$ cat config.mk
export PLATFORM = ihp-sg13g2
export DESIGN_NAME = irq_ctrl_flat
export DESIGN_NICKNAME = d
export VERILOG_FILES = /design/src/rtl/irq_ctrl_pkg.sv /design/src/rtl/irq_ctrl_if.sv /design/src/rtl/irq_ctrl_prio_enc.sv /design/src/rtl/irq_ctrl.sv /design/src/flat_wrapper.sv
export SDC_FILE = /design/constraint.sdc
export NUM_CORES = 1
export LEC_CHECK = 0
export ABC_AREA = 1
export BUFFER_PORTS_ARGS = -buffer_cell sg13g2_buf_4
export CAP_MARGIN = 30
export CORE_MARGIN = 24
export CORE_UTILIZATION = 53
export DETAILED_ROUTE_END_ITERATION = 10
export PLACE_DENSITY = 0.92
export SLEW_MARGIN = 25
export SYNTH_ARGS = -nofsm -noshare
export SYNTH_HDL_FRONTEND = slang
export SYNTH_HIERARCHICAL = 1
export SYNTH_SLANG_ARGS = --single-unit
$ cat constraint.sdc
create_clock -name clk -period 1.2 [get_ports clk]
set_clock_uncertainty 0.1 [all_clocks]
set_input_delay 0.12 -clock clk [delete_from_list [all_inputs] [get_ports clk]]
set_output_delay 0.12 -clock clk [all_outputs]
set_load 0.01 [all_outputs]
$ cat src/rtl/irq_ctrl_pkg.sv
// Shared definitions for the interrupt controller: default sizing, handler base
// address, FSM state encoding and an index-width helper.
package irq_ctrl_pkg;

    localparam int N_IRQ = 8;
    localparam int VEC_W = 10;
    localparam logic [VEC_W-1:0] VEC_BASE = 10'h3F0;

    typedef enum logic [1:0] {
        IRQ_IDLE = 2'd0,
        IRQ_REQ  = 2'd1,
        IRQ_SERV = 2'd2
    } irq_state_t;

    // Width of an index into an n-wide vector; never zero.
    function automatic int idx_width(input int n);
        return (n > 1) ? $clog2(n) : 1;
    endfunction

endpackage

$ cat src/rtl/irq_ctrl_if.sv
// CPU-side handshake of the interrupt controller: request/vector out,
// ack/return in, plus the in-service vector.
interface irq_ctrl_if
    import irq_ctrl_pkg::*;
#(
    parameter int N_IRQ_W = irq_ctrl_pkg::N_IRQ,
    parameter int VEC_W_W = irq_ctrl_pkg::VEC_W
);
    logic               irq_req;
    logic [VEC_W_W-1:0] irq_vec;
    logic               irq_ack;
    logic               irq_ret;
    logic [N_IRQ_W-1:0] in_srv;

    modport master (output irq_req, irq_vec, in_srv, input irq_ack, irq_ret);
    modport slave  (input irq_req, irq_vec, in_srv, output irq_ack, irq_ret);
endinterface

$ cat src/rtl/irq_ctrl_prio_enc.sv
// Priority encoder: index of the highest set request bit plus a valid flag.
module irq_ctrl_prio_enc
    import irq_ctrl_pkg::*;
#(
    parameter int N     = irq_ctrl_pkg::N_IRQ,
    parameter int IDX_W = idx_width(N)
) (
    input  logic [N-1:0]     req,
    output logic [IDX_W-1:0] idx,
    output logic             valid
);
    always_comb begin
        idx   = '0;
        valid = |req;
        // Ascending scan: the last hit, i.e. the MSB, wins.
        for (int i = 0; i < N; i++) begin
            if (req[i]) begin
                idx = IDX_W'(i);
            end
        end
    end
endmodule

$ cat src/rtl/irq_ctrl.sv
// Interrupt controller: pending latch, software mask, priority selection and
// request/in-service tracking. Define IRQ_NEST_EN to allow nested preemption.
module irq_ctrl
    import irq_ctrl_pkg::*;
#(
    parameter int               N_IRQ    = irq_ctrl_pkg::N_IRQ,
    parameter int               VEC_W    = irq_ctrl_pkg::VEC_W,
    parameter logic [VEC_W-1:0] VEC_BASE = irq_ctrl_pkg::VEC_BASE
) (
    input  logic             clk,
    input  logic             reset,
    input  logic [N_IRQ-1:0] irq_in,
    input  logic             mask_we,
    input  logic [N_IRQ-1:0] mask_d,
    output logic [N_IRQ-1:0] mask_q,
    output logic             ovr,
    irq_ctrl_if.master       bus
);
    localparam int IDX_W = idx_width(N_IRQ);

    irq_state_t       state_reg, state_next;
    logic [N_IRQ-1:0] pend_reg, pend_next;
    logic [N_IRQ-1:0] mask_reg;
    logic [N_IRQ-1:0] in_srv_reg, in_srv_next;
    logic [IDX_W-1:0] sel_reg, sel_next;
    logic [VEC_W-1:0] vec_reg, vec_next;
    logic             ovr_reg, ovr_next;
    logic [N_IRQ-1:0] clr;
    logic [N_IRQ-1:0] sel_onehot;
    logic [N_IRQ-1:0] ovr_hit;
    logic [N_IRQ-1:0] cand_req;
    logic [IDX_W-1:0] cand_idx;
    logic             cand_valid;

    assign cand_req = pend_reg & mask_reg;

    irq_ctrl_prio_enc #(.N(N_IRQ), .IDX_W(IDX_W)) u_cand_enc (
        .req   (cand_req),
        .idx   (cand_idx),
        .valid (cand_valid)
    );

    // A new pulse always wins over the ack-clear of the same bit.
    genvar gi;
    generate
        for (gi = 0; gi < N_IRQ; gi++) begin : g_bit
            assign sel_onehot[gi] = (sel_reg == IDX_W'(gi));
            assign pend_next[gi]  = (pend_reg[gi] & ~clr[gi]) | irq_in[gi];
            assign ovr_hit[gi]    = irq_in[gi] & pend_reg[gi] & ~clr[gi];
        end
    endgenerate

    assign ovr_next = (|ovr_hit) ? 1'b1 : (mask_we ? 1'b0 : ovr_reg);

`ifdef IRQ_NEST_EN
    logic [IDX_W-1:0] srv_idx;
    logic             srv_valid;
    logic [N_IRQ-1:0] srv_top;

    irq_ctrl_prio_enc #(.N(N_IRQ), .IDX_W(IDX_W)) u_srv_enc (
        .req   (in_srv_reg),
        .idx   (srv_idx),
        .valid (srv_valid)
    );

    generate
        for (gi = 0; gi < N_IRQ; gi++) begin : g_srv_top
            assign srv_top[gi] = srv_valid && (srv_idx == IDX_W'(gi));
        end
    endgenerate
`endif

    always_comb begin
        state_next  = state_reg;
        sel_next    = sel_reg;
        vec_next    = vec_reg;
        in_srv_next = in_srv_reg;
        clr         = '0;
        case (state_reg)
            IRQ_IDLE: begin
                if (cand_valid) begin
                    state_next = IRQ_REQ;
                    sel_next   = cand_idx;
                    vec_next   = VEC_BASE + VEC_W'(cand_idx);
                end
            end
            IRQ_REQ: begin
                if (bus.irq_ack) begin
                    state_next  = IRQ_SERV;
                    clr         = sel_onehot;
                    in_srv_next = in_srv_reg | sel_onehot;
                end else if (mask_we && !(|(mask_d & sel_onehot))) begin
                    // Withdrawn request falls back to whatever was running before.
                    state_next = (|in_srv_reg) ? IRQ_SERV : IRQ_IDLE;
                end
            end
            IRQ_SERV: begin
`ifdef IRQ_NEST_EN
                if (bus.irq_ret) begin
                    in_srv_next = in_srv_reg & ~srv_top;
                    state_next  = (|(in_srv_reg & ~srv_top)) ? IRQ_SERV : IRQ_IDLE;
                end else if (cand_valid && (!srv_valid || (cand_idx > srv_idx))) begin
                    state_next = IRQ_REQ;
                    sel_next   = cand_idx;
                    vec_next   = VEC_BASE + VEC_W'(cand_idx);
                end
`else
                if (bus.irq_ret) begin
                    in_srv_next = '0;
                    state_next  = IRQ_IDLE;
                end
`endif
            end
            default: begin
                state_next = IRQ_IDLE;
            end
        endcase
    end

    always_ff @(posedge clk or posedge reset) begin
        if (reset) begin
            state_reg  <= IRQ_IDLE;
            pend_reg   <= '0;
            mask_reg   <= '0;
            in_srv_reg <= '0;
            sel_reg    <= '0;
            vec_reg    <= '0;
            ovr_reg    <= 1'b0;
        end else begin
            state_reg  <= state_next;
            pend_reg   <= pend_next;
            mask_reg   <= mask_we ? mask_d : mask_reg;
            in_srv_reg <= in_srv_next;
            sel_reg    <= sel_next;
            vec_reg    <= vec_next;
            ovr_reg    <= ovr_next;
        end
    end

    assign bus.irq_req = (state_reg == IRQ_REQ);
    assign bus.irq_vec = vec_reg;
    assign bus.in_srv  = in_srv_reg;
    assign mask_q      = mask_reg;
    assign ovr         = ovr_reg;

endmodule

$ cat src/flat_wrapper.sv
// flat-port wrapper written by rule: the top's interface ports become plain ports
module irq_ctrl_flat import irq_ctrl_pkg::*;
#(
    parameter int               N_IRQ    = irq_ctrl_pkg::N_IRQ,
    parameter int               VEC_W    = irq_ctrl_pkg::VEC_W,
    parameter logic [VEC_W-1:0] VEC_BASE = irq_ctrl_pkg::VEC_BASE
)
  (clk, reset, irq_in, mask_we, mask_d, mask_q, ovr, bus_irq_req, bus_irq_vec, bus_in_srv, bus_irq_ack, bus_irq_ret);
  irq_ctrl_if #(.N_IRQ_W(8), .VEC_W_W(10)) bus_i ();
  input  logic clk;
  input  logic reset;
  input  logic [N_IRQ-1:0] irq_in;
  input  logic mask_we;
  input  logic [N_IRQ-1:0] mask_d;
  output logic [N_IRQ-1:0] mask_q;
  output logic ovr;
  output wire logic [$bits(bus_i.irq_req)-1:0] bus_irq_req;
  output wire logic [$bits(bus_i.irq_vec)-1:0] bus_irq_vec;
  output wire logic [$bits(bus_i.in_srv)-1:0] bus_in_srv;
  input wire logic [$bits(bus_i.irq_ack)-1:0] bus_irq_ack;
  input wire logic [$bits(bus_i.irq_ret)-1:0] bus_irq_ret;
  assign bus_irq_req = bus_i.irq_req;
  assign bus_irq_vec = bus_i.irq_vec;
  assign bus_in_srv = bus_i.in_srv;
  assign bus_i.irq_ack = bus_irq_ack;
  assign bus_i.irq_ret = bus_irq_ret;
  irq_ctrl #(.N_IRQ(N_IRQ), .VEC_W(VEC_W), .VEC_BASE(VEC_BASE)) u_core (.clk(clk), .reset(reset), .irq_in(irq_in), .mask_we(mask_we), .mask_d(mask_d), .mask_q(mask_q), .ovr(ovr), .bus(bus_i));
endmodule
# == Yosys cells after proc, flatten, opt, wreduce, memory -nomap -nowiden ==
# Index checks and enable logic that the tools add are counted.
# W data, S select, Z words.
# classes
eq_ne,13
n_reduce_logical,13
n_addsub,1
n_mux,20
n_bitwise,43
# op_table
op,n
$mux W8,4
$reduce_or A8 Y1,4
$and A1 B1 Y1,24
$mux W3,6
$and A8 B8 Y8,2
$pmux W8 S2,1
$eq A3 B3 Y1 const B,4
$mux W2,5
$not A1 Y1,8
$or A1 B1 Y1,8
$or A8 B8 Y8,1
$add A5 B4 Y6 const A,1
$eq A3 B2 Y1 const B,2
$pmux W2 S3,1
$reduce_and A3 Y1,2
$ne A2 B1 Y1 const B,2
$reduce_bool A2 Y1,2
$eq A3 B1 Y1 const B,1
$logic_not A3 Y1,1
$mux W1,3
$ne A3 B1 Y1 const B,1
$eq A2 B1 Y1 const B,1
$eq A2 B2 Y1 const B,1
$logic_not A2 Y1,1
4 further kinds,4
# word_totals
wordCells,97
reg_bits,40
output_inout_bits,28
input_bits,21

# == Logic depth before layout (Yosys ltp) ==
# Gate-level depths: netlist of the first run.
# depth
word_depth,9
depth_mapped,11
mapped_depth_nobuf,11

# == Hierarchy ==
# Netlist of the first run, hierarchy kept.
# by_module_without_submodules
mod,area_per_inst_um2,instances,cells_per_inst
irq_ctrl,2761.5,1,176
irq_ctrl_prio_enc,168.7,1,19

# == Worst setup path before layout of the first run ==
# OpenSTA, ideal clock, no wires.
# synth_timing
path_kind,register to register
from,"register u_core.mask_reg[2], in the netlist u_core/mask_q[2]"
to,"register u_core.vec_reg[2], in the netlist u_core/bus.irq_vec[2]"
path_stages_with_launch,9
required_time_ps,976
path_slack_ps,181
arrival_ps,795
path_cell_list,dfrbpq_1 nand2_1 inv_1 nor4_1 nand2b_1 nand3_1 buf_1 nor2_1 a21oi_1
# synth_rtl
element,line,text
start: declaration,irq_ctrl.sv:23,logic [N_IRQ-1:0] mask_reg;
start signal: assignment,irq_ctrl.sv:132,mask_reg <= mask_we ? mask_d : mask_reg;
$and A8 B8 Y8,irq_ctrl.sv:35,assign cand_req = pend_reg & mask_reg;
named net u_core.cand_req[2],irq_ctrl.sv:31,logic [N_IRQ-1:0] cand_req;
$reduce_or A8 Y1,irq_ctrl_prio_enc.sv:14,valid = |req;
named net u_core.cand_valid,irq_ctrl.sv:33,logic cand_valid;
$reduce_and A2 Y1 (no line),--,
end signal: assignment,irq_ctrl.sv:135,vec_reg <= vec_next;
end: declaration,irq_ctrl.sv:26,"logic [VEC_W-1:0] vec_reg, vec_next;"
# The timed path passes the listed nets, and every way through them passes these cells.
# A chain may end at the register's enable or synchronous reset.

==> results of run 1 <==
## per-layer routing
layer   global-route usage (%)  vias to the layer above  part of all wire (%)
Metal5                       0                        -                     0
Metal4                       0                        0                   2.4
Metal2                    16.2                      643                    52
Metal1                       -                      789                     -
Metal3                    10.2                       29                    46
## logic make-up after synthesis
group | share of synthesized area [%]
flops | 51.8
other cells | 0.248
simple gates | 25.8
buf+inv | 10.1
compound gates | 7.12
mux | 4.95
## stage by stage
stage,cells,hold WS (ns),instance area (um^2)
after CTS,272,0.00221,4020
final,274,0.0259,4070
after global routing,274,0.00851,4070
after detailed placement,247,0.184,3640
after global placement,247,0.186,3640
after floorplan,195,0.117,2930
## area by class of cell
class                      count  area, um^2  area share (%)
multi-input combinational    116        1120            27.6
timing repair buffer          78        1060            26.0
clock buffer                   9         131            3.21
clock inverter                 1        5.44           0.134
inverter                      38         223            5.48
sequential                    31        1520            37.4
tie                            1        7.26           0.178
## synthesized netlist by cell type, drive strengths merged, types with 3 or more instances
| master | number |
|---|---|
| a21o | 5 |
| a21oi | 15 |
| buf | 9 |
| dfrbpq | 31 |
| inv | 38 |
| mux2 | 8 |
| nand2 | 39 |
| nand2b | 3 |
| nand3 | 15 |
| nor2 | 17 |
| nor3 | 7 |
## what timing repair did
action / in CTS / in global routing
endpoints found under the hold margin: 15 / 1
resized for setup: 0 / 6
hold buffers: 15 / 1
setup buffers: 0 / 1
endpoints found under the setup margin: 0 / 6
## final timing paths
check | from | to | slack (ns) | depth (start not counted)
worst max-delay path | u_core/bus.irq_vec[2] | u_core/state_reg[1] | 0.09 | 8
max in group asynchronous | reset | u_core/sel_reg[0] | 0.57 | 3
worst min-delay path | mask_we | u_core/mask_q[0] | 0.03 | 2
worst min register to register | u_core/pend_reg[7] | u_core/pend_reg[7] | 0.21 | 2
min in group asynchronous | reset | u_core/ovr | 0.14 | 2
worst max register to register | u_core/bus.irq_vec[2] | u_core/state_reg[1] | 0.09 | 8
## power groups by stage
stage / sequential [mW] / combinational [mW] / clock [mW]
floorplan: 1.78 / 0.444 / 0
global placement: 1.77 / 0.822 / 0
detailed placement: 1.78 / 0.840 / 0
CTS: 1.77 / 0.873 / 0.524
global route: 1.81 / 1.00 / 0.573
finish: 1.78 / 0.903 / 0.514
## worst max-delay path, delay by kind of cell (launching register included)
family	cells	cell delay (ns)
compound gates	1	0.08
buf+inv	1	0.10
flops	1	0.28
simple gates	6	0.44
==> results.toml, run 1 <==
[cts]
cts_tree = "built"
numClockSinks = 31
root_buffer = "buf_4"
clk_latency_ns = 0.22
h-tree-depth = 3
cts_made_buffers = 9
cts_buffer_depth = 2
clk_pin_slew_ns = 0.04

[power_and_ir_drop]
p_sw_share_pct = 25.9
p_comb_share_pct = 28.3
p_int_mw = 2.37
share_seq_of_total_power_pct = 55.7
cellPowerDensity_nw_per_um2 = 784
irDropWorstVdd_uv = 4220
clockPowerShare_pct = 16.1
switchingPower_mw = 0.828
leakagePower_nw = 109
p_total_mw = 3.19

[critical_path]
cp-start-kind = "flop"
cp_cell_sequence = "inv_2, nand2_1, nor2b_1, a21oi_1, nand3_1, nand2_1, nand3_1, nand2_1"
crit_top_cell = "nand2_1"
worstSetupPathType = "flop to flop"
crit_fanout = 8
crit_arrival_ns = 1.12
cp_slowest_stage_delay_ns = 0.28
required_ns = 1.21
endpoint_kind = "flop"
crit_slowest_cell = "dfrbpq_1"

[route]
wl_metal4_um = 156
finalWirelength_mm = 6.47
metal2_length_mm = 3.35
ant_nets = 0
drc_errors = 0
dr.first_iter.drc_count = 81
wl_metal3_mm = 2.97
wl_per_cell_um = 23.6
num_vias = 1461
firstDrtPassIters = 4
vias_per_cell = 5.33

[die]
die_w_um = 122
die_y_um = 122
fp.dieArea_um2 = 15000
start_util_pct = 55.2
fp-row-count = 19
io_pins = 49
core_um2 = 5310
nWellTaps = 0

[global_route]
antenna_found_initial = 0
grt_first_pass_wirelength_mm = 9.99
track_usage_pct = 6.43
grt.overflow.total = 0
grt_start_max_net_pins = 9
grt_pass1_vias = 1549

[min_path]
hp-class = "input pin to flop"

[sta]
setup_viol = 0
slew_headroom_pct = 89.8
setup_tns_ns = 0
fin_crit_sh_pct = 92.6
worstMarginPinSlew_ns = 0.255
hold_viol = 0
clock.fmax_ghz = 0.900
post-route-min-period_ns = 1.11
drv_fanout = 0
grt_setup_unrepaired = "no"
slew_viol_final = 0
fin_ws_ns = 0.0893

[job]
maxCapViolCount = 0

[synthesis]
yosysWarnings = 5
synthTopCellsByArea = "dfrbpq_1, nand2_1, inv_1, mux2_1, a21oi_1"
seq_area_frac_synth_pct = 51.8
synth_area_per_cell_um2 = 15.0
ys_seq_elements = 31
netlist_area_um2 = 2930
ys.flop_type = "dfrbpq_1"
synth_cell_types = 24
syn_nets = 216
synth_top_area_share_pct = 51.8
synth_top_cell_by_area = "dfrbpq_1"
synth_cells = 195

[cells_and_area]
fillers = 236
syn_to_final_growth_pct = 39.0
layout_commonest_cell = "buf_4"
diodes = 0
final_cell_mix = "buf_4, inv_1, nand2_1, dfrbpq_1, dlygate4sd3_1"
utilization_pct = 76.7
drive_gt1_share_pct = 29.6
fin_nets = 296

[placement]
place_ws_ns = 0.0679
dp_hpwl_mm = 5.16
port_buffers = 47
place.gp.congestion = 0.524

[outcome]
status = "completed"
Power figures use the tool's default switching activity.
==> inputs of run 2 (changes only) <==
--- a/config.mk
+++ b/config.mk
@@ -11,6 +11,7 @@
 export CORE_MARGIN = 24
 export CORE_UTILIZATION = 53
 export DETAILED_ROUTE_END_ITERATION = 10
+export HOLD_SLACK_MARGIN = 0.03
 export PLACE_DENSITY = 0.92
 export SLEW_MARGIN = 25
 export SYNTH_ARGS = -nofsm -noshare
==> results.toml, run 2 (synthesized netlist as in run 1, its figures left out) <==
[outcome]
status = "completed"

[critical_path]
crit_fanout = 7
crit_slowest_cell = "dfrbpq_1"
cp-start-kind = "flop"
cp_slowest_stage_delay_ns = 0.25
critPathBufInv = 0
worstSetupPathType = "flop to flop"
crit_arrival_ns = 1.14
required_ns = 1.20
endpoint_kind = "flop"
cp_top_family = "simple AND/OR/NAND/NOR gates"
crit_top_cell = "nand2_1"
cp_cell_sequence = "nor2_2, nand2_1, nand2b_1, nand3_1, nand2_1, nor3_2, nand3b_1"

[die]
io_pins = 49
fp-row-count = 19
nWellTaps = 0
fp.dieArea_um2 = 15000
die_y_um = 122
die_w_um = 122
start_util_pct = 55.2
core_um2 = 5310

[cells_and_area]
final_cell_area_um2 = 4130
layout_commonest_cell = "buf_4"
multiInputGateArea_um2 = 1120
syn_to_final_growth_pct = 40.9
final_cell_mix = "buf_4, inv_1, nand2_1, dfrbpq_1, dlygate4sd3_1"
diodes = 0
fin_nets = 300
drive_gt1_share_pct = 28.1
fillers = 229
seqCellArea_um2 = 1520
fin_cells = 278

[cts]
clk_latency_ns = 0.22
numClockSinks = 31
cts_made_buffers = 9
clk_pin_slew_ns = 0.04
cts_buffer_depth = 2
cts_tree = "built"
h-tree-depth = 3
root_buffer = "buf_4"

[sta]
fin_crit_sh_pct = 94.8
hold_viol = 0
clock.fmax_ghz = 0.879
grt_setup_unrepaired = "yes"
slew_headroom_pct = 89.6
post-route-min-period_ns = 1.14
slew_viol_final = 0
drv_fanout = 0
setup_tns_ns = 0
setup_viol = 0
worstMarginPinSlew_ns = 0.260

[global_route]
grt_pass1_vias = 1593
busiest_layer = "Metal2"
grt.overflow.total = 0
grt_first_pass_wirelength_mm = 10.4
grt_start_max_net_pins = 9
antenna_found_initial = 0
metal2_usage_pct = 17.3
metal3_usage_pct = 10.4
track_usage_pct = 6.70
use_metal4_pct = 0

[placement]
port_buffers = 47
place_area_um2 = 3640
place.gp.congestion = 0.524
dp_hpwl_mm = 5.16
dp_cells = 247

[power_and_ir_drop]
irDropWorstVdd_uv = 4360
leakagePower_nw = 108
cellPowerDensity_nw_per_um2 = 777

[route]
firstDrtPassIters = 4
dr.first_iter.drc_count = 101
wl_per_cell_um = 24.4
num_vias = 1523
drc_errors = 0
vias_per_cell = 5.48
ant_nets = 0
finalWirelength_mm = 6.78

[job]
maxCapViolCount = 0

[min_path]
hp-class = "input pin to flop"
run 2: area by class of cell:
class,instances,share of cell area (%)
clock buffers,9,3.16
clock inverters,1,0.132
flip-flops and latches,31,36.8
tie cells,1,0.176
multi-input cells,116,27.1
repair buffers,82,27.2
inverters,38,5.36
run 2: metrics by stage:
| step | worst slack, ns | util (%) | hold slack [ns] | power (mW) |
|---|---|---|---|---|
| after global placement | 0.104 | 68.6 | 0.186 | 2.60 |
| after global routing | -0.0705 | 77.8 | 0.0404 | 3.39 |
| after CTS | 0.0618 | 76.7 | 0.0302 | 3.18 |
| after detailed placement | 0.0679 | 68.6 | 0.184 | 2.62 |
| final | 0.0619 | 77.8 | 0.0376 | 3.21 |
| after floorplan | 0.181 | - | 0.117 | 2.22 |
run 2: what timing repair did:
| item | 4_1_cts | 5_1_grt |
|---|---|---|
| gates resized for setup | 0 | 3 |
| setup endpoints to repair | 0 | 7 |
| hold endpoints to repair | 16 | 2 |
| setup buffers | 0 | 1 |
| hold buffers | 18 | 2 |
run 2: path summary, 6_finish.rpt:
path / endpoint / slack (ns) / from / depth (start not counted)
worst max-delay path: u_core/ovr / 0.06 / u_core/sel_reg[0] / 7
worst min-delay path: u_core/state_reg[0] / 0.04 / bus_irq_ack / 4
worst max register to register: u_core/ovr / 0.06 / u_core/sel_reg[0] / 7
worst min register to register: u_core/pend_reg[7] / 0.21 / u_core/pend_reg[7] / 2
max in group asynchronous: u_core/sel_reg[0] / 0.57 / reset / 3
min in group asynchronous: u_core/ovr / 0.13 / reset / 2
run 2: report_power, final:
group	switching (mW)	internal, mW	total, mW
Clock	0.242	0.276	0.518
Sequential	0.133	1.64	1.78
Combinational	0.457	0.457	0.914
run 2: worst reg2reg max path, delay by kind of cell, from the launching register on:
kind | cells | stage delay, ns
flops | 1 | 0.25
simple gates | 7 | 0.67
run 2: routing by layer:
layer | vias up | part of all wire, % | routed length, um
Metal5 | - | 0 | 0
Metal2 | 690 | 52 | 3530
Metal3 | 37 | 45 | 3020
Metal1 | 796 | - | -
Metal4 | 0 | 3.2 | 219
==> inputs of run 3 (changes only) <==
==> constraint.sdc (replaced) <==
create_clock -name clk -period 1.2 [get_ports clk]
set_clock_uncertainty 0.1 [all_clocks]
set_input_delay 0.06 -clock clk [delete_from_list [all_inputs] [get_ports clk]]
set_output_delay 0.06 -clock clk [all_outputs]
set_load 0.01 [all_outputs]
==> results.toml, run 3 (synthesized netlist as in run 1, its figures left out) <==
[die]
die_y_um = 122
io_pins = 49
start_util_pct = 55.2
fp-row-count = 19
fp.dieArea_um2 = 15000
nWellTaps = 0
core_um2 = 5310
die_w_um = 122

[cells_and_area]
fin_nets = 301
diodes = 0
multiInputGateArea_um2 = 1120
fillers = 221
layout_commonest_cell = "buf_4"
seqCellArea_um2 = 1520
syn_to_final_growth_pct = 41.9
final_cell_mix = "buf_4, inv_1, nand2_1, dfrbpq_1, dlygate4sd3_1"
drive_gt1_share_pct = 29.4

[power_and_ir_drop]
irDropWorstVdd_uv = 4880
p_int_mw = 2.38
cellPowerDensity_nw_per_um2 = 775
p_comb_share_pct = 28.6
p_sw_share_pct = 26.0
share_seq_of_total_power_pct = 55.4
p_total_mw = 3.22
clockPowerShare_pct = 16.0
switchingPower_mw = 0.839
leakagePower_nw = 108

[route]
wl_metal3_mm = 3.01
ant_nets = 0
num_vias = 1510
metal2_length_mm = 3.50
dr.first_iter.drc_count = 99
wl_per_cell_um = 24.1
wl_metal4_um = 218
firstDrtPassIters = 4
finalWirelength_mm = 6.74
drc_errors = 0
vias_per_cell = 5.41
topRoutingLayerUsed = "Metal4"

[sta]
fin_hold_ws_ns = 0.0631
hold_viol = 0
drv_fanout = 0
setup_tns_ns = 0
fin_ws_ns = 0.112
post-route-min-period_ns = 1.09
slew_headroom_pct = 90.0
clock.fmax_ghz = 0.919
setup_viol = 0
slew_viol_final = 0
fin_crit_sh_pct = 90.7
grt_setup_unrepaired = "no"
worstMarginPinSlew_ns = 0.250

[cts]
clk_pin_slew_ns = 0.04
cts_made_buffers = 9
cts_buffer_depth = 2
root_buffer = "buf_4"
clk_latency_ns = 0.22
numClockSinks = 31
h-tree-depth = 3
cts_tree = "built"

[critical_path]
cp-start-kind = "flop"
crit_fanout = 8
worstSetupPathType = "flop to flop"
cp-startpoint = "u_core/bus.irq_vec[2]"
endpoint_kind = "flop"
r2r-start = "u_core/bus.irq_vec[2]"
crit_arrival_ns = 1.10
required_ns = 1.21

[global_route]
antenna_found_initial = 0
grt_first_pass_wirelength_mm = 10.5
grt.overflow.total = 0
grt_start_max_net_pins = 9
track_usage_pct = 6.76
grt_pass1_vias = 1617

[placement]
dp_hpwl_mm = 5.16
port_buffers = 47
place_ws_ns = 0.0679
place.gp.congestion = 0.524

[min_path]
hp-class = "input pin to asynchronous set/reset pin"

[job]
maxCapViolCount = 0

[outcome]
status = "completed"
[run 3: final timing paths]
kind                                             end  slack (ns)  depth (start not counted)
worst max-delay path             u_core/state_reg[1]        0.11                          8
worst min-delay path                      u_core/ovr        0.06                          2
worst max register to register   u_core/state_reg[1]        0.11                          8
worst min register to register  u_core/bus.in_srv[1]        0.22                          2
max in group asynchronous       u_core/bus.in_srv[5]        0.64                          3
min in group clk                 u_core/state_reg[0]        0.13                          6
[run 3: power groups by stage]
stage                     combinational, mW  sequential [mW]  clock [mW]
after global placement                0.822             1.77           0
after floorplan                       0.444             1.78           0
final                                 0.922             1.78       0.516
after detailed placement              0.840             1.78           0
after global routing                   1.02             1.81       0.574
after CTS                             0.890             1.77       0.524
[run 3: layout make-up]
type	instances	area share, %
multi-input cells	116	27.1
clock inverters	1	0.131
tie cells	1	0.175
clock buffers	9	3.14
inverters	38	5.37
flip-flops and latches	31	36.7
repair buffers	83	27.5
[run 3: routing by layer]
metal | vias up | global-route usage (%)
Metal1 | 800 | -
Metal2 | 670 | 17.6
Metal3 | 40 | 10.3
Metal4 | 0 | 0
Metal5 | - | 0
[run 3: critical path, stage by stage (launching register included)]
cell and delay (ns):
dfrbpq_1 0.28, inv_2 0.09, nand2_1 0.07, nor2b_1 0.04, a21oi_1 0.09, nand3_1 0.12
nand2_1 0.07, nand3_1 0.07, nand2_1 0.04
[run 3: stage by stage]
stage	util, %	instance area [um^2]	std cells
6_report	78.3	4160	279
5_1_grt	78.3	4160	279
4_1_cts	77.6	4120	278
3_5_place_dp	68.6	3640	247
3_3_place_gp	68.6	3640	247
2_1_floorplan	-	2930	195
[run 3: repair_timing]
item	in CTS	in global routing
setup endpoints to repair	0	7
resized for setup	0	7
hold endpoints to repair	19	0
setup buffers	0	1
hold buffers	21	0
